**config.mk**
```make
export PLATFORM = ihp-sg13g2
export DESIGN_NAME = mdc8p_ctrl_in
export DESIGN_NICKNAME = d
export VERILOG_FILES = /design/src/rtl/mdc8p_pkg.sv /design/src/rtl/mdc8p_pingpong_buf.sv /design/src/rtl/mdc8p_ctrl_in.sv
export SDC_FILE = /design/constraint.sdc
export NUM_CORES = 1
export LEC_CHECK = 0
export BUFFER_PORTS_ARGS = -buffer_cell sg13g2_buf_4
export CAP_MARGIN = 20
export CELL_PAD_IN_SITES_DETAIL_PLACEMENT = 1
export CELL_PAD_IN_SITES_GLOBAL_PLACEMENT = 1
export CORE_MARGIN = 25
export CORE_UTILIZATION = 47
export DETAILED_ROUTE_END_ITERATION = 10
export GPL_TIMING_DRIVEN = 1
export PLACE_DENSITY = 0.85
export SETUP_SLACK_MARGIN = 0.1
export SKIP_LAST_GASP = 1
export SYNTH_ARGS = -nofsm -noshare
export SYNTH_HDL_FRONTEND = slang
export SYNTH_SLANG_ARGS = --single-unit
```
**constraint.sdc**
```tcl
create_clock -name i_clk -period 1.06 [get_ports i_clk]
set_input_delay 0.053 -clock i_clk [delete_from_list [all_inputs] [get_ports i_clk]]
set_output_delay 0.053 -clock i_clk [all_outputs]
set_load 0.1 [all_outputs]
```
**src/rtl/mdc8p_pkg.sv**
```systemverilog
// Shared constants and read-FSM encoding for the 8-point MDC FFT input sequencer.
package mdc8p_pkg;
  localparam int N_POINT = 8;
  localparam int N_HALF  = 4;
  localparam int WCNT_W  = 3;
  localparam int RCNT_W  = 2;

  typedef enum logic {
    ST_IDLE = 1'b0,
    ST_RUN  = 1'b1
  } rd_state_t;
endpackage

```
**src/rtl/mdc8p_pingpong_buf.sv**
```systemverilog
// Two banks of 8 complex words: one write port, two combinational read ports
// returning x[k] and x[k+4] of the selected bank. Contents are never reset.
module mdc8p_pingpong_buf
  import mdc8p_pkg::*;
#(
  parameter int NB = 8
) (
  input  logic              i_clk,
  input  logic              wr_en,
  input  logic              wr_bank,
  input  logic [WCNT_W-1:0] wr_addr,
  input  logic [2*NB-1:0]   wr_data,
  input  logic              rd_bank,
  input  logic [RCNT_W-1:0] rd_addr,
  output logic [2*NB-1:0]   rd_data0,
  output logic [2*NB-1:0]   rd_data1
);
  logic [2*NB-1:0] bank_rd0 [2];
  logic [2*NB-1:0] bank_rd1 [2];

  for (genvar gi = 0; gi < 2; gi++) begin : g_bank
    logic [2*NB-1:0] mem [N_POINT];

    always_ff @(posedge i_clk) begin
      if (wr_en && (wr_bank == 1'(gi))) begin
        mem[wr_addr] <= wr_data;
      end
    end

    assign bank_rd0[gi] = mem[{1'b0, rd_addr}];
    assign bank_rd1[gi] = mem[{1'b1, rd_addr}];
  end

  assign rd_data0 = bank_rd0[rd_bank];
  assign rd_data1 = bank_rd1[rd_bank];
endmodule

```
**src/rtl/mdc8p_ctrl_in.sv**
```systemverilog
// Ping-pong input sequencer feeding (x[k], x[k+4]) pairs to the MDC datapath.
// Optional tlast framing check is enabled by defining MDC8P_TLAST_CHECK_EN.
module mdc8p_ctrl_in
  import mdc8p_pkg::*;
#(
  parameter int NB = 8
) (
  input  logic            i_clk,
  input  logic            i_rst_n,
  input  logic [2*NB-1:0] s_axis_data_tdata,
  input  logic            s_axis_data_tvalid,
  output logic            s_axis_data_tready,
  input  logic            s_axis_data_tlast,
  input  logic            i_fft_ready,
  output logic [NB-1:0]   o_data0_r,
  output logic [NB-1:0]   o_data0_i,
  output logic [NB-1:0]   o_data1_r,
  output logic [NB-1:0]   o_data1_i,
  output logic            o_valid,
  output logic            o_frame_start,
  output logic            o_busy,
  output logic            o_err_framing
);
  rd_state_t         state_reg, state_next;
  logic [1:0]        full_reg, full_next;
  logic              wbank_reg, wbank_next;
  logic [WCNT_W-1:0] wcnt_reg, wcnt_next;
  logic              rbank_reg, rbank_next;
  logic [RCNT_W-1:0] rcnt_reg, rcnt_next;
  logic              accept, commit, release_bank, issue, first_pair;
  logic [2*NB-1:0]   rd_data0, rd_data1;
`ifdef MDC8P_TLAST_CHECK_EN
  logic              tlast_err;
`endif

  assign s_axis_data_tready = !full_reg[wbank_reg];
  assign accept = s_axis_data_tvalid && s_axis_data_tready;
  assign o_busy = full_reg[0] | full_reg[1] | (state_reg == ST_RUN);

  mdc8p_pingpong_buf #(.NB(NB)) u_buf (
    .i_clk    (i_clk),
    .wr_en    (accept),
    .wr_bank  (wbank_reg),
    .wr_addr  (wcnt_reg),
    .wr_data  (s_axis_data_tdata),
    .rd_bank  (rbank_reg),
    .rd_addr  (rcnt_reg),
    .rd_data0 (rd_data0),
    .rd_data1 (rd_data1)
  );

  always_comb begin
    wcnt_next  = wcnt_reg;
    wbank_next = wbank_reg;
    commit     = 1'b0;
`ifdef MDC8P_TLAST_CHECK_EN
    tlast_err  = 1'b0;
`endif
    if (accept) begin
      if (wcnt_reg == WCNT_W'(N_POINT - 1)) begin
        commit     = 1'b1;
        wbank_next = ~wbank_reg;
        wcnt_next  = '0;
`ifdef MDC8P_TLAST_CHECK_EN
        tlast_err  = !s_axis_data_tlast;
`endif
      end
`ifdef MDC8P_TLAST_CHECK_EN
      // Early tlast: drop the partial frame, the bank flag was never set.
      else if (s_axis_data_tlast) begin
        wcnt_next = '0;
        tlast_err = 1'b1;
      end
`endif
      else begin
        wcnt_next = wcnt_reg + 1'b1;
      end
    end
  end

  // Writer only sets flags of empty banks, reader only clears full ones.
  always_comb begin
    full_next = full_reg;
    if (commit)       full_next[wbank_reg] = 1'b1;
    if (release_bank) full_next[rbank_reg] = 1'b0;
  end

  always_comb begin
    state_next   = state_reg;
    rcnt_next    = rcnt_reg;
    rbank_next   = rbank_reg;
    release_bank = 1'b0;
    case (state_reg)
      ST_IDLE: begin
        if (full_reg[rbank_reg] && i_fft_ready) begin
          state_next = ST_RUN;
          rcnt_next  = RCNT_W'(1);
        end
      end
      ST_RUN: begin
        rcnt_next = rcnt_reg + 1'b1;
        if (rcnt_reg == RCNT_W'(N_HALF - 1)) begin
          release_bank = 1'b1;
          rbank_next   = ~rbank_reg;
          // Stay in RUN with rcnt wrapping to 0 to chain the next frame.
          if (!(full_reg[~rbank_reg] && i_fft_ready)) state_next = ST_IDLE;
        end
      end
      default: state_next = ST_IDLE;
    endcase
  end

  always_comb begin
    issue      = 1'b0;
    first_pair = 1'b0;
    case (state_reg)
      ST_IDLE: issue = full_reg[rbank_reg] && i_fft_ready;
      ST_RUN:  issue = 1'b1;
      default: issue = 1'b0;
    endcase
    first_pair = issue && (rcnt_reg == '0);
  end

  always_ff @(posedge i_clk or negedge i_rst_n) begin
    if (!i_rst_n) begin
      state_reg     <= ST_IDLE;
      full_reg      <= '0;
      wbank_reg     <= 1'b0;
      wcnt_reg      <= '0;
      rbank_reg     <= 1'b0;
      rcnt_reg      <= '0;
      o_valid       <= 1'b0;
      o_frame_start <= 1'b0;
      o_data0_r     <= '0;
      o_data0_i     <= '0;
      o_data1_r     <= '0;
      o_data1_i     <= '0;
    end else begin
      state_reg     <= state_next;
      full_reg      <= full_next;
      wbank_reg     <= wbank_next;
      wcnt_reg      <= wcnt_next;
      rbank_reg     <= rbank_next;
      rcnt_reg      <= rcnt_next;
      o_valid       <= issue;
      o_frame_start <= first_pair;
      if (issue) begin
        o_data0_r <= rd_data0[2*NB-1:NB];
        o_data0_i <= rd_data0[NB-1:0];
        o_data1_r <= rd_data1[2*NB-1:NB];
        o_data1_i <= rd_data1[NB-1:0];
      end
    end
  end

`ifdef MDC8P_TLAST_CHECK_EN
  logic err_reg;

  always_ff @(posedge i_clk or negedge i_rst_n) begin
    if (!i_rst_n) err_reg <= 1'b0;
    else          err_reg <= tlast_err;
  end

  assign o_err_framing = err_reg;
`else
  logic unused_tlast;

  assign unused_tlast  = s_axis_data_tlast;
  assign o_err_framing = 1'b0;
`endif
endmodule

```
**ihp-sg13g2_excerpts/config.mk**
```make
# Some lines of ihp-sg13g2/config.mk
# The design's config.mk overrides what is set with ?=.
export DONT_USE_CELLS += \
sg13g2_lgcp_1 \
sg13g2_sighold \
sg13g2_slgcp_1 \
sg13g2_dfrbp_2
export IO_PLACER_V ?= Metal2
export IO_PLACER_H ?= Metal3
export CORE_MARGIN ?= 17.5
export PLACE_DENSITY ?= 0.65
export MIN_ROUTING_LAYER    ?= Metal2
export MAX_ROUTING_LAYER    ?= Metal5
```
**ihp-sg13g2_excerpts/tech.lef**
```lef
# Some lines of ihp-sg13g2/lef/sg13g2_tech.lef
LAYER Metal1
  TYPE ROUTING ;
  DIRECTION HORIZONTAL ;
  PITCH 0.42 ;
  WIDTH 0.16 ;
END Metal1
LAYER Metal2
  TYPE ROUTING ;
  DIRECTION VERTICAL ;
  PITCH 0.48 ;
  WIDTH 0.20 ;
END Metal2
LAYER Metal3
  TYPE ROUTING ;
  DIRECTION HORIZONTAL ;
  PITCH 0.42 ;
  WIDTH 0.20 ;
END Metal3
LAYER Metal4
  TYPE ROUTING ;
  DIRECTION VERTICAL ;
  PITCH 0.48 ;
  WIDTH 0.20 ;
END Metal4
LAYER Metal5
  TYPE ROUTING ;
  DIRECTION HORIZONTAL ;
  PITCH 0.42 ;
  WIDTH 0.20 ;
END Metal5
# Some lines of ihp-sg13g2/lef/sg13g2_stdcell.lef
SITE CoreSite
  CLASS CORE ;
  SIZE 0.48 BY 3.78 ;
END CoreSite
```
**ihp-sg13g2_excerpts/setRC.tcl**
```tcl
# Some lines of ihp-sg13g2/setRC.tcl
# Resistance in kohm and capacitance in pF, per um of wire. Final timing uses extracted values instead.
set_layer_rc -layer Metal2 -resistance 2.53519E-03 -capacitance 1.69121E-04
set_layer_rc -layer Metal3 -resistance 1.54329E-03 -capacitance 1.82832E-04
set_layer_rc -layer Metal4 -resistance 6.31424E-04 -capacitance 1.66454E-04
set_layer_rc -layer Metal5 -resistance 6.84051E-04 -capacitance 8.57431E-05
set_wire_rc -signal -resistance 2.07259E-03 -capacitance 1.73072E-04
set_wire_rc -clock -resistance 2.48603E-03 -capacitance 1.44812E-04
```
**ihp-sg13g2_excerpts/cells.lib**
```liberty
/* Excerpt of the cell library that the flow read, with its values unchanged. Cells: for some kinds
   of gate, the type with the most instances after synthesis of run 1. Some cells of the worst setup
   path after layout of run 1 are included. Delay tables are given for some arcs of that path, cut
   to the rows and columns near its slews and loads. Of an arc's conditions, only those that set its
   delay on the path are kept. Other cells, attributes and tables are omitted. */
/* ihp-sg13g2/lib/sg13g2_stdcell_typ_1p20V_25C.lib */
library (sg13g2_stdcell_typ_1p20V_25C) {
  delay_model : table_lookup;
  capacitive_load_unit (1,pf);
  leakage_power_unit : "1pW";
  time_unit : "1ns";
  voltage_unit : "1V";
  input_threshold_pct_fall : 50;
  input_threshold_pct_rise : 50;
  nom_temperature : 25;
  nom_voltage : 1.2;
  output_threshold_pct_fall : 50;
  output_threshold_pct_rise : 50;
  slew_lower_threshold_pct_fall : 20;
  slew_lower_threshold_pct_rise : 20;
  slew_upper_threshold_pct_fall : 80;
  slew_upper_threshold_pct_rise : 80;
  operating_conditions (sg13g2_stdcell_typ_1p20V_25C) {
    process : 1;
    temperature : 25;
    voltage : 1.2;
  }
  lu_table_template (TIMING_DELAY_7x7ds1) {
    variable_1 : input_net_transition;
    variable_2 : total_output_net_capacitance;
  }
  cell (sg13g2_buf_1) {
    area : 7.2576;
    cell_leakage_power : 110.317;
    pin (X) {
      direction : "output";
      function : "A";
      max_capacitance : 0.3;
    }
    pin (A) {
      direction : "input";
      capacitance : 0.00226339;
    }
  }
  cell (sg13g2_buf_2) {
    area : 9.072;
    pin (X) {
      direction : "output";
      function : "A";
      max_capacitance : 0.6;
      timing () {
        related_pin : "A";
        timing_sense : positive_unate;
        timing_type : combinational;
        cell_rise (TIMING_DELAY_7x7ds1) {
          index_1 ("0.0966, 0.174");
          index_2 ("0.001, 0.0468, 0.078");
          values ( \
            "0.0935084, 0.164723, 0.20844", \
            "0.117733, 0.190429, 0.234213" \
          );
        }
      }
    }
    pin (A) {
      direction : "input";
      capacitance : 0.00261926;
    }
  }
  cell (sg13g2_buf_8) {
    area : 23.5872;
    pin (X) {
      direction : "output";
      function : "A";
      max_capacitance : 2.4;
      timing () {
        related_pin : "A";
        timing_sense : positive_unate;
        timing_type : combinational;
        cell_fall (TIMING_DELAY_7x7ds1) {
          index_1 ("0.0186, 0.0966");
          index_2 ("0.001, 0.1872");
          values ( \
            "0.0630408, 0.128584", \
            "0.100198, 0.166951" \
          );
        }
      }
    }
    pin (A) {
      direction : "input";
      capacitance : 0.00856578;
    }
  }
  cell (sg13g2_dfrbpq_1) {
    area : 48.9888;
    cell_leakage_power : 510.516;
    pin (Q) {
      direction : "output";
      function : "IQ";
      max_capacitance : 0.3;
    }
    pin (CLK) {
      direction : "input";
      capacitance : 0.00276968;
    }
    pin (D) {
      direction : "input";
      capacitance : 0.00141962;
    }
    pin (RESET_B) {
      direction : "input";
      capacitance : 0.00508666;
    }
    ff (IQ,IQN) {
      clear : "RESET_B'";
      clocked_on : "CLK";
      next_state : "D";
    }
  }
  cell (sg13g2_dfrbpq_2) {
    area : 50.8032;
    pin (Q) {
      direction : "output";
      function : "IQ";
      max_capacitance : 0.6;
      timing () {
        related_pin : "CLK";
        timing_sense : non_unate;
        timing_type : rising_edge;
        cell_fall (TIMING_DELAY_7x7ds1) {
          index_1 ("0.0186, 0.0966");
          index_2 ("0.001, 0.0468");
          values ( \
            "0.166796, 0.229169", \
            "0.204373, 0.266674" \
          );
        }
      }
    }
    pin (CLK) {
      direction : "input";
      capacitance : 0.00277906;
    }
    pin (D) {
      direction : "input";
      capacitance : 0.00142328;
    }
    pin (RESET_B) {
      direction : "input";
      capacitance : 0.00513072;
    }
    ff (IQ,IQN) {
      clear : "RESET_B'";
      clocked_on : "CLK";
      next_state : "D";
    }
  }
  cell (sg13g2_mux2_1) {
    area : 18.144;
    cell_leakage_power : 246.339;
    pin (X) {
      direction : "output";
      function : "(!S*A0)+(S*A1)";
      max_capacitance : 0.3;
      timing () {
        related_pin : "S";
        timing_sense : negative_unate;
        timing_type : combinational;
        when : "(A0 * !A1)";
        cell_rise (TIMING_DELAY_7x7ds1) {
          index_1 ("0.0186, 0.0966");
          index_2 ("0.001, 0.0234");
          values ( \
            "0.115562, 0.184804", \
            "0.148863, 0.218209" \
          );
        }
      }
    }
    pin (A0) {
      direction : "input";
      capacitance : 0.00278055;
    }
    pin (A1) {
      direction : "input";
      capacitance : 0.00288461;
    }
    pin (S) {
      direction : "input";
      capacitance : 0.00505031;
    }
  }
  cell (sg13g2_nand2b_1) {
    area : 9.072;
    cell_leakage_power : 128.618;
    pin (Y) {
      direction : "output";
      function : "!(!A_N*B)";
      max_capacitance : 0.3;
      timing () {
        related_pin : "B";
        timing_sense : negative_unate;
        timing_type : combinational;
        cell_fall (TIMING_DELAY_7x7ds1) {
          index_1 ("0.0186, 0.0966");
          index_2 ("0.001, 0.0234");
          values ( \
            "0.0378554, 0.132506", \
            "0.0611691, 0.167966" \
          );
        }
      }
    }
    pin (A_N) {
      direction : "input";
      capacitance : 0.00224218;
    }
    pin (B) {
      direction : "input";
      capacitance : 0.00302537;
    }
  }
  cell (sg13g2_nand2b_2) {
    area : 14.5152;
    pin (Y) {
      direction : "output";
      function : "!(!A_N*B)";
      max_capacitance : 0.6;
      timing () {
        related_pin : "A_N";
        timing_sense : positive_unate;
        timing_type : combinational;
        cell_fall (TIMING_DELAY_7x7ds1) {
          index_1 ("0.0186, 0.0966");
          index_2 ("0.001, 0.0468, 0.078");
          values ( \
            "0.0842136, 0.188233, 0.254974", \
            "0.122387, 0.226631, 0.293458" \
          );
        }
      }
    }
    pin (A_N) {
      direction : "input";
      capacitance : 0.00219968;
    }
    pin (B) {
      direction : "input";
      capacitance : 0.00561566;
    }
  }
  cell (sg13g2_nor3_2) {
    area : 16.3296;
    pin (Y) {
      direction : "output";
      function : "!(A+B+C)";
      max_capacitance : 0.6;
      timing () {
        related_pin : "C";
        timing_sense : negative_unate;
        timing_type : combinational;
        cell_rise (TIMING_DELAY_7x7ds1) {
          index_1 ("0.0186, 0.0966");
          index_2 ("0.001, 0.0468");
          values ( \
            "0.0462979, 0.253526", \
            "0.0695274, 0.282839" \
          );
        }
      }
    }
    pin (A) {
      direction : "input";
      capacitance : 0.00575969;
    }
    pin (B) {
      direction : "input";
      capacitance : 0.0057518;
    }
    pin (C) {
      direction : "input";
      capacitance : 0.00557185;
    }
  }
  cell (sg13g2_o21ai_1) {
    area : 9.072;
    cell_leakage_power : 126.64;
    pin (Y) {
      direction : "output";
      function : "!((A1+A2)*B1)";
      max_capacitance : 0.3;
    }
    pin (A1) {
      direction : "input";
      capacitance : 0.00337155;
    }
    pin (A2) {
      direction : "input";
      capacitance : 0.0033406;
    }
    pin (B1) {
      direction : "input";
      capacitance : 0.00320963;
    }
  }
}
```
== After elaboration in Yosys (flattened, before gate mapping) ==
Memories as Yosys holds them, arrays and structs flattened.
Cells that the tools add are included.
W data, S select, Z words.
Word-level totals
  bits in registers: 44
  RAM bits: 256
  input port bits: 21
  output and inout port bits: 37
  word-level logic and storage cells: 80
  memories: 2
Operators by class
  add/sub/neg operators: 2
  $lt $le $gt $ge: 6
  equal/unequal tests: 3
  mux-type cells: 34
  bitwise operators: 9
  reduce and logical (&&, ||, !) cells: 12
Memory list
  u_buf.g_bank[0].mem: words 8, width 16, read ports 2, clocked after Yosys merged registers in 0, write ports 1, line mdc8p_pingpong_buf.sv:22  | logic [2*NB-1:0] mem [N_POINT];
  u_buf.g_bank[1].mem: words 8, width 16, read ports 2, clocked after Yosys merged registers in 0, write ports 1, line mdc8p_pingpong_buf.sv:22
Operators by type and width (count)
  $mux W16: 6
  $mux W1: 19
  $logic_and A1 B1 Y1: 8
  $lt A1 B2 Y1 const B: 3
  $mux W2: 3
  $pmux W1 S2: 2
  $pmux W2 S2: 1
  $reduce_and A2 Y1: 2
  $add A3 B1 Y3 const B: 1
  $eq A3 B3 Y1 const B: 1
  $mux W3: 1
  $not A1 Y1: 3
  $add A2 B1 Y2 const B: 1
  $and A2 B2 Y2: 1
  $demux W1 S1: 2
  $eq A2 B2 Y1 const B: 1
  $ge A1 B1 Y1 const B: 2
  $ge A2 B2 Y1 const B: 1
  $logic_not A2 Y1: 1
  $ne A2 B2 Y1 const B: 1
  $not A1 Y2: 1
  $not A2 Y2: 1
  $or A1 B1 Y1: 2
  $or A2 B2 Y2: 1
  $logic_not A1 Y1: 1

== Longest topological paths before layout ==
Gate-level depths: netlist of run 1.
  depth in word-level cells: 8
  mapped depth: 7

== By module ==
Synthesis of run 1 repeated with hierarchy kept, for this count alone.
Unflattened totals
  cell total of the unflattened synthesis: 839
  area total of the unflattened synthesis: 25142.1 sq um
By module, submodules not included
  mdc8p_pingpong_buf: instances 1, cells each 717, area each 21810.9 sq um, seq. area each 12541.1 sq um
  mdc8p_ctrl_in: instances 1, cells each 122, area each 3331.2 sq um, seq. area each 2155.5 sq um

== Worst setup path after synthesis of run 1 ==
No wires, ideal clock.
  path type: reg-to-reg
  start: register wbank_reg
  end: register wcnt_reg[2]
  data arrival time: 1.347 ns
  data required time: 0.936 ns
  slack: -0.411 ns
  stages on the path, launching flop included: 6
  buffers on the path: 1
  clock period less this slack: 1.471 ns
  path through: dfrbpq_1 > buf_4 > nor2b_1 > a21oi_1 > nand4_1 > xnor2_1
Between the ends
  cells in the longest elaborated chain, start to end: 4
RTL lines
  start, declared: line mdc8p_ctrl_in.sv:26  | logic wbank_reg, wbank_next;
  start signal, assigned: line mdc8p_ctrl_in.sv:141  | wbank_reg <= wbank_next;
  $mux W1 (not written as such) (2 in a row): line mdc8p_ctrl_in.sv:36  | assign s_axis_data_tready = !full_reg[wbank_reg];
  $logic_not A1 Y1: line mdc8p_ctrl_in.sv:36
  named net s_axis_data_tready: line mdc8p_ctrl_in.sv:12  | output logic s_axis_data_tready,
  $logic_and A1 B1 Y1: line mdc8p_ctrl_in.sv:37  | assign accept = s_axis_data_tvalid && s_axis_data_tready;
  end signal, assigned: line mdc8p_ctrl_in.sv:142  | wcnt_reg <= wcnt_next;
  end, declared: line mdc8p_ctrl_in.sv:27  | logic [WCNT_W-1:0] wcnt_reg, wcnt_next;
The timed path passes the listed nets, and every way through them passes these cells. The select of a mux whose other input is x is not followed.
A chain may end at the register's enable or synchronous reset.

== Worst setup path after layout of run 1 ==
  start: register full_reg[0]
  end: memory u_buf.g_bank[0].mem[1][5] (netlist name)
Between the ends
  cells in the longest elaborated chain, start to end: 7
RTL lines
  start, declared: line mdc8p_ctrl_in.sv:25  | logic [1:0] full_reg, full_next;
  start signal, assigned: line mdc8p_ctrl_in.sv:140  | full_reg <= full_next;
  $mux W1 (not written as such) (2 in a row): line mdc8p_ctrl_in.sv:36
  $logic_not A1 Y1: line mdc8p_ctrl_in.sv:36
  $logic_and A1 B1 Y1: line mdc8p_ctrl_in.sv:37
  $logic_and A1 B1 Y1: line mdc8p_pingpong_buf.sv:25  | if (wr_en && (wr_bank == 1'(gi))) begin
  $mux W1: line mdc8p_pingpong_buf.sv:25
  $mux W1 (not written as such): line mdc8p_pingpong_buf.sv:26  | mem[wr_addr] <= wr_data;
  end, declared: line mdc8p_pingpong_buf.sv:22
Every way passes these cells. The select of a mux whose other input is x is not followed.

== The excerpt's cells in the synthesized netlist of run 1 ==
Cells by type
  dfrbpq_1: count 300, area 14696.6 sq um
  mux2_1: count 282, area 5116.6 sq um
  o21ai_1: count 95, area 861.8 sq um
  nand2b_1: count 82, area 743.9 sq um
  buf_1: count 38, area 275.8 sq um
  buf_2: count 30, area 272.2 sq um
  buf_8: count 20, area 471.7 sq um
  nand2b_2: count 3, area 43.5 sq um
  nor3_2: count 1, area 16.3 sq um
  other types (29): count 189, area 3017.3 sq um
  total: count 1040, area 25515.9 sq um

== Cell delays on the worst setup path of the routed design of run 1 ==
Loads are pin plus wire capacitance. Wire resistance can move a delay away from a plain table lookup.
Launch
  path type: reg-to-reg
  launch clock arrival: 0.3180 ns
Arc by arc
  dfrbpq_2: arc CLK->Q, transitions rise->fall, wire delay to the input 0.0000 ns, input slew 0.0274 ns, fanout 2, load capacitance 0.0080 pF, cell delay 0.1806 ns, output arrival 0.4986 ns
  nand2b_2: arc A_N->Y, transitions fall->fall, wire delay to the input 0.0001 ns, input slew 0.0265 ns, fanout 2, load capacitance 0.0138 pF, cell delay 0.1171 ns, output arrival 0.6157 ns
  buf_4: arc A->X, transitions fall->fall, wire delay to the input 0.0002 ns, input slew 0.0545 ns, fanout 2, load capacitance 0.0157 pF, cell delay 0.0898 ns, output arrival 0.7057 ns
  nor3_2: arc C->Y, transitions fall->rise, wire delay to the input 0.0001 ns, input slew 0.0275 ns, fanout 2, load capacitance 0.0166 pF, cell delay 0.1198 ns, output arrival 0.8256 ns
  buf_2: arc A->X, transitions rise->rise, wire delay to the input 0.0002 ns, input slew 0.1358 ns, fanout 3, load capacitance 0.0211 pF, cell delay 0.1372 ns, output arrival 0.9631 ns
  nand2b_1: arc B->Y, transitions rise->fall, wire delay to the input 0.0003 ns, input slew 0.0560 ns, fanout 1, load capacitance 0.0132 pF, cell delay 0.1036 ns, output arrival 1.0670 ns
  buf_4: arc A->X, transitions fall->fall, wire delay to the input 0.0003 ns, input slew 0.0894 ns, fanout 3, load capacitance 0.0446 pF, cell delay 0.1260 ns, output arrival 1.1933 ns
  buf_8: arc A->X, transitions fall->fall, wire delay to the input 0.0022 ns, input slew 0.0492 ns, fanout 7, load capacitance 0.0875 pF, cell delay 0.1050 ns, output arrival 1.3005 ns
  mux2_1: arc S->X, transitions fall->rise, wire delay to the input 0.0051 ns, input slew 0.0499 ns, fanout 1, load capacitance 0.0114 pF, cell delay 0.1610 ns, output arrival 1.4666 ns
End of the path
  data arrival time: 1.4669 ns
  data required time: 1.2434 ns
  slack: -0.2235 ns

==> metrics.md, run 1 <==
| Metric | Value |
|---|---|
| CTS tree | built |
| DRT iter0 DRCs | 740 |
| Worst EP arrival | 1.47 ns |
| Gr usage total | 9.90% |
| Clk Latency, worst-skew pair | 0.32 ns |
| Number of port buffers | 55 |
| RSZ-0062 raised after global routing | yes |
| Pin count of the biggest net entering global routing | 9 |
| Worst slew pin tran | 0.298 ns |
| Worst Path Required | 1.24 ns |
| Filler Cells Inserted | 2894 |
| Synth Area per Inst | about 25 µm² |
| Global-route wire length before repair | 89900 µm |
| Seq. cell area | 0.0147 mm² |
| Worst-path clk slew | approximately 0.030 ns |
| Worst r2r src | full_reg[0] |
| Min-Delay Path Class | in2reg |
| DIE WIDTH | approximately 280 µm |
| Crit. Startpoint | full_reg[0] |
| Maximum clock rate | 0.779 GHz |
| Initial antenna violation count | 0 |
| Die height | about 280 µm |
| Cell Area, Synth | between 0.02 and 0.03 mm² |
| WL/cell | 43.8 µm |
| CP Capture Type | flip-flop |
| Setup slack after layout | -0.224 ns |
| Sequential share of the synthesized area | 57.6% |
| Ant diodes | 0 |
| Post-synthesis register bit count | 300 |
| Power per cell area | 1630 mW/mm² |
| Part of the power in combinational logic | 37.2% |
| H-tree levels | 3 |
| Share of layout cells above drive strength 1 | 22.8% |
| Clk sinks | 300 |
| Crit Path Category | reg2reg |
| Post-Route WL | 67900 µm |
| Total core area | 0.0536 mm² |
| Worst Skew | 0.0177 ns |
| Synth unique cells | 38 |
| Clock network fraction of total power | 17.4% |
| Initial Util | 47.6% |
| Switching share of power | ~28% |
| Area Growth Syn to Fin | 33.7% |
| Max_slew headroom | 88.1% |
| Worst hold margin | 0.134 ns |
| Flop pwr share | 45.4% |
| R2R setup slack | -0.22 ns |
| Reg2Reg Depth | 8 |
| Final Setup Violations | approximately 290 |
| NetSw | 15.8 mW |
| Crit path launch type | flip-flop |
| MaxCap Viol Count | 0 |
| FF-to-FF End | u_buf.g_bank[0].mem[1][5] |
| Hold Startpoint | s_axis_data_tdata[5] |
| Yosys Warn Count | 1 |
| CTS Buf Count | 47 |
| I/O pin cnt | 58 |
| Worst vdd ir | 0.0278 V |
| TAP cells | 0 |
| Final period util | 121% |
| Layout Utilization | 63.7% |
| Failing checks | negative setup slack |
| DR vias | 10239 |
| Antenna-violating nets left | 0 |
| Fin crit period | 1.28 ns |
| Leakage Power | 1390 nW |
| Final Hold Fails | 0 |
| Max FFs per register | 256 |
| CTS max path bufs | 3 |
| Routed vias/inst | 6.61 |
| Post-Syn Instances | around 1000 |
| Hold Crit Depth | 3 |
| Post-layout net count | 1570 |
| Pint | about 40 mW |
| Footprint of the multi-input gates | 0.00949 mm² |
| Main synth FF type | dfrbpq_1 |
| Vias in the first global route | 10488 |
| CTS Root Cell | buf_8 |
| Die ar. | 0.0801 mm² |
| DPL Wire Length | 36900 µm |
| Remaining DRCs | 0 |
| Largest register by flop count | u_buf.g_bank.mem |
| 1st-pass router iterations | 4 |
| Gr ovfl total | 0 |
| Max-slew violations | 0 |
| Pins over their fanout limit | 0 |
| Worst-path fanout max | 7 |
| Power Total | 55.7 mW |
| Min-Delay Endpoint | u_buf.g_bank[0].mem[4][5] |
| Site Rows | 61 |
| Place WS | -0.262 ns |
| Status | complete, but fails checks |
| GPL Wtd Cong | 0.477 |
-- how the worst max path moves through the flow --
stage                                endpoint
detailed placement               o_data1_r[2]
finish              u_buf.g_bank[0].mem[1][5]
CTS                 u_buf.g_bank[0].mem[4][7]
global route        u_buf.g_bank[0].mem[1][5]
global placement                 o_data0_i[0]
floorplan                         wcnt_reg[2]
-- per-layer routing --
layer	vias to the layer above	share of wire [%]	global-route usage [%]	routed length, µm
Metal1	4698	-	-	-
Metal4	4	5.1	0.521	3440
Metal2	5180	57	27.0	39000
Metal5	-	0.024	0	16
Metal3	357	38	13.6	25500
-- cell usage in the layout (no fill, tap or decap), drive strengths merged, types with 4 or more instances in the layout --
cell type and n:
a21o 9, a21oi 5, a221oi 7, buf 350, dfrbpq 300, dlygate4sd3 16, inv 6, mux2 283
mux4 32, nand2 22, nand2b 85, nor2 39, nor2b 13, nor4 10, o21ai 95, tiehi 256
xnor2 4
-- Yosys cell counts, types with 2 or more instances --
master / number / area share [%]
and2_1: 3 / 0.11
nand4_1: 2 / 0.085
nor2b_1: 11 / 0.39
mux4_1: 32 / 4.8
nand2b_1: 82 / 2.9
nand3_1: 3 / 0.11
dfrbpq_1: 300 / 58
buf_1: 38 / 1.1
nor4_1: 9 / 0.38
mux2_1: 282 / 20
a21o_1: 9 / 0.45
o21ai_1: 95 / 3.4
nor2_2: 6 / 0.26
xnor2_1: 4 / 0.23
inv_1: 4 / 0.085
a221oi_1: 7 / 0.40
buf_2: 30 / 1.1
or3_1: 2 / 0.10
buf_8: 20 / 1.8
buf_16: 6 / 1.1
nand2b_2: 3 / 0.17
nor2b_2: 2 / 0.10
buf_4: 18 / 1.0
a21oi_1: 5 / 0.18
nand2_1: 22 / 0.63
nor2_1: 33 / 0.94
-- power by group through the flow --
stage / combinational [mW] / sequential, mW / clock, mW
2_1_floorplan: 10.0 / 26.0 / 0
6_report: 20.7 / 25.3 / 9.70
5_1_grt: 21.7 / 25.6 / 10.1
3_5_place_dp: 15.9 / 24.9 / 0
4_1_cts: 18.8 / 24.9 / 9.47
3_3_place_gp: 15.4 / 24.7 / 0
-- logic make-up after synthesis --
logic type / Yosys count / synth area share [%]
DFF: 300 / 57.6
muxes: 315 / 24.9
other: 2 / 0.0569
buffers and inverters: 117 / 6.20
and+or+nand+nor: 184 / 6.51
AOI/OAI and AO/OA: 117 / 4.44
xor gates and xnor gates: 5 / 0.284
-- cell type report --
type                            instances  area share (%)
Sequential cell                       300            43.1
Multi-Input combinational cell        621            27.8
Timing Repair Buffer                  317            17.5
Clock buffer                           49            5.94
Tie cell                              257            5.47
Inverter                                5           0.133
Clock inverter                          1          0.0319
-- per-stage QoR --
step,instances,setup TNS [ns],cell area (µm²)
after floorplan,1295,-0.0596,27500
after global placement,1427,-5.14,29100
after detailed placement,1428,-12.43,29100
after CTS,1527,-6.84,33400
after global routing,1550,-34.68,34100
final,1550,-22.50,34100
-- timing repair --
item,4_1_cts,5_1_grt
endpoints found under the setup margin,297,302
cloned,0,0
hold buffers,16,0
hold endpoints to repair,37,0
pin swaps,25,26
resized for setup,184,53
setup buffers,33,23
-- critical path, cell delays in order (launching register included) --
cell	delay [ns]
dfrbpq_2	0.18
nand2b_2	0.12
buf_4	0.09
nor3_2	0.12
buf_2	0.14
nand2b_1	0.10
buf_4	0.13
buf_8	0.11
mux2_1	0.16
(Power assumes the default switching activity.)
==> inputs of run 2 (changes only) <==
--- a/config.mk
+++ b/config.mk
@@ -13,7 +13,7 @@
 export CORE_UTILIZATION = 47
 export DETAILED_ROUTE_END_ITERATION = 10
 export GPL_TIMING_DRIVEN = 1
-export PLACE_DENSITY = 0.85
+export PLACE_DENSITY_LB_ADDON = 0.08
 export SETUP_SLACK_MARGIN = 0.1
 export SKIP_LAST_GASP = 1
 export SYNTH_ARGS = -nofsm -noshare
==> constraint.sdc (replaced) <==
create_clock -name i_clk -period 1.06 [get_ports i_clk]
set_input_delay 0.212 -clock i_clk [delete_from_list [all_inputs] [get_ports i_clk]]
set_output_delay 0.212 -clock i_clk [all_outputs]
set_load 0.1 [all_outputs]
==> run 2 against run 1 <==
Net effect: the flow still finishes with violations (negative setup slack); final area decreased by 1.0%; critical path depth unchanged; hold slack got worse by 0.028 ns; maximum frequency increased by 11%; power decreased by 3.0%; final cell count decreased by 0.84%; combinational power decreased by 4%; clock skew decreased by 0.011 ns; register-to-register slack improved by 0.12 ns; critical path type unchanged; largest cell class unchanged; largest power group unchanged; highest routed layer is now Metal4.
==> metrics.md, run 2 (synthesis results as in run 1) <==
| Metric | Value |
|---|---|
| Post-Route WL | 50100 µm (-26%) |
| Routed vias/inst | 5.71 (-14%) |
| TAP cells | 0 (unchanged) |
| Share of layout cells above drive strength 1 | 22.2% (-0.65 points) |
| Pin count of the biggest net entering global routing | 9 (unchanged) |
| Initial antenna violation count | 0 (unchanged) |
| Hold Buf Count CTS | 0 (-16) |
| Max FFs per register | 256 (unchanged) |
| Setup TNS | -8.60 ns (+13.90 ns) |
| Gr usage total | 7.97% (-1.9 points) |
| Hold Crit Depth | 2 (-1) |
| Antenna-violating nets left | 0 (unchanged) |
| Die ar. | 0.0801 mm² (unchanged) |
| Final period util | 109% (-12 points) |
| Metal3 wire len | 22900 µm (-10%) |
| Die height | 283 µm (unchanged) |
| NetSw | 13.7 mW (-13%) |
| CTS max path bufs | 3 (unchanged) |
| Leakage Power | 1420 nW (+2.0%) |
| Site Rows | 61 (unchanged) |
| Final Cell Area | 0.0338 mm² (-1.0%) |
| Global-route wire length before repair | 74100 µm (-18%) |
| I/O pin cnt | 58 (unchanged) |
| WL Metal2 | 26900 µm (-31%) |
| Worst slew pin tran | 0.237 ns (-0.0602 ns) |
| Worst hold margin | 0.106 ns (-0.0284 ns) |
| Hold Startpoint | s_axis_data_tdata[2] |
| Crit path launch type | flip-flop |
| Number of port buffers | 55 (unchanged) |
| Pint | 40.3 mW (+0.98%) |
| Part of the power in combinational logic | 36.9% (-0.3 points) |
| Min-Delay Endpoint | u_buf.g_bank[1].mem[2][2] |
| Post-layout net count | 1557 (-0.83%) |
| Initial Util | 47.6% (unchanged) |
| Crit Path Category | reg2reg |
| Fin crit period | 1.16 ns (-0.124 ns) |
| Final Hold Fails | 0 (unchanged) |
| Vias in the first global route | 9858 (-6.0%) |
| Reg2Reg Depth | 8 (unchanged) |
| DR vias | 8776 (-14%) |
| WL/cell | 32.6 µm (-26%) |
| Clk sinks | 300 (unchanged) |
| DRT iter0 DRCs | 296 (-60%) |
| Pins over their fanout limit | 0 (unchanged) |
| Placed Area | 0.0290 mm² (-0.32%) |
| CTS Root Cell | buf_8 |
| Status | complete, but fails checks |
| R2R setup slack | -0.1 ns (+0.12 ns) |
| Area Growth Syn to Fin | 32.3% |
| Setup slack after layout | -0.0993 ns (+0.124 ns) |
| Most frequent cells in the layout | dfrbpq_1, mux2_1, tiehi |
| FF-to-FF End | o_data1_i[4] |
| MaxCap Viol Count | 0 (unchanged) |
| Worst-path fanout max | 8 (+1) |
| Gr ovfl total | 0 (unchanged) |
| Ant diodes | 0 (unchanged) |
| H-tree levels | 3 (unchanged) |
| Worst r2r src | rcnt_reg[0] |
| CTS tree | built |
| Final Setup Violations | 200 (-32%) |
| Max-slew violations | 0 (unchanged) |
| Maximum clock rate | 0.863 GHz (+11%) |
| DPL Wire Length | 35500 µm (-3.8%) |
| Flop pwr share | 45.7% (+0.3 points) |
| 1st-pass router iterations | 4 (unchanged) |
| Failing checks | negative setup slack |
| Worst Path Required | 1.24 ns (about the same) |
| GPL Wtd Cong | 0.481 (+0.99%) |
| Power per cell area | 1600 mW/mm² (-2.0%) |
| CTS Buf Count | 47 (unchanged) |
| Min-Delay Path Class | in2reg |
| CP Capture Type | flip-flop |
| Largest register by flop count | u_buf.g_bank.mem |
| Clk Latency, worst-skew pair | 0.31 ns (about the same) |
| Place WS | -0.417 ns (-0.155 ns) |
| RSZ-0062 raised after global routing | yes |
| Remaining DRCs | 0 (unchanged) |
| Routed Metal4 length | 294 µm (-91%) |
| Worst-path clk slew | 0.03 ns (about the same) |
| Most common cell after layout, fill and taps aside | dfrbpq_1 |
| Worst Skew | 0.00663 ns (-0.0111 ns) |
| Layout Utilization | 63.0% (-0.65 points) |
| DIE WIDTH | 283 µm (unchanged) |
| Switching share of power | 25.4% (-2.9 points) |
| Worst vdd ir | 0.0195 V (-30%) |
| Worst EP arrival | 1.34 ns (-0.13 ns) |
| Total core area | 0.0536 mm² (unchanged) |
| Max_slew headroom | 90.5% (+2.4 points) |
| Clock network fraction of total power | 17.4% (about the same) |
[run 2: changes by cell type in the layout (fill, tap and decap cells not counted), moves of 4 or more]
cell,previous run,this run
buf_1,74,81
buf_8,87,82
nand2_1,7,15
nand2_2,15,7
dlygate4sd3_1,16,0
buf_4,69,65
buf_2,36,40
[run 2: what timing repair did]
item                                    CTS  global route
endpoints found under the setup margin  299           300
pin swaps                                30            30
cloned                                    0             0
resized for setup                       161            67
endpoints found under the hold margin     0             0
setup buffers                            32            26
[run 2: layout make-up]
class,count,area (µm²)
Fill cell,2904,19800
Sequential cell,300,14700
Multi-Input combinational cell,621,9450
Timing Repair Buffer,304,5660
Clock buffer,49,2030
Tie cell,257,1870
Inverter,5,34.5
Clock inverter,1,10.9
[run 2: routing by layer]
layer   share of wire (%)  GRT usage [%]
Metal4               0.59         0.0213
Metal5                  0              0
Metal2                 54           18.9
Metal3                 46           13.4
[run 2: power by group through the flow]
| stage | clock network [mW] | logic (mW) | registers (mW) |
|---|---|---|---|
| 5_1_grt | 9.89 | 21.2 | 25.2 |
| 4_1_cts | 9.47 | 18.6 | 24.7 |
| 2_1_floorplan | 0 | 10.0 | 26.0 |
| 3_3_place_gp | 0 | 15.8 | 24.7 |
| 6_report | 9.40 | 19.9 | 24.7 |
| 3_5_place_dp | 0 | 16.1 | 24.8 |
[run 2: how the worst max path moves through the flow]
stage / endpoint / from / slack [ns] / cells after the start
6_report: o_data1_i[4] / rcnt_reg[0] / -0.1 / 8
5_1_grt: s_axis_data_tready / full_reg[0] / -0.16 / 4
4_1_cts: s_axis_data_tready / full_reg[0] / -0.11 / 4
3_5_place_dp: o_data1_i[2] / rcnt_reg[0] / -0.42 / 8
3_3_place_gp: u_buf.g_bank[0].mem[6][6] / s_axis_data_tvalid / -0.18 / 6
2_1_floorplan: wcnt_reg[2] / wbank_reg / -0.04 / 5
[run 2: metrics by stage]
step                total power [mW]  cells
floorplan                       36.0   1295
global placement                40.5   1426
detailed placement              40.9   1429
CTS                             52.8   1511
global route                    56.3   1537
finish                          54.1   1537
[run 2: worst max-delay path, cell delays in order, from the launching register on]
cell,delay (ns)
dfrbpq_2,0.21
buf_8,0.11
buf_16,0.08
buf_16,0.09
buf_16,0.08
nand2b_1,0.06
o21ai_1,0.06
mux4_1,0.25
o21ai_1,0.10
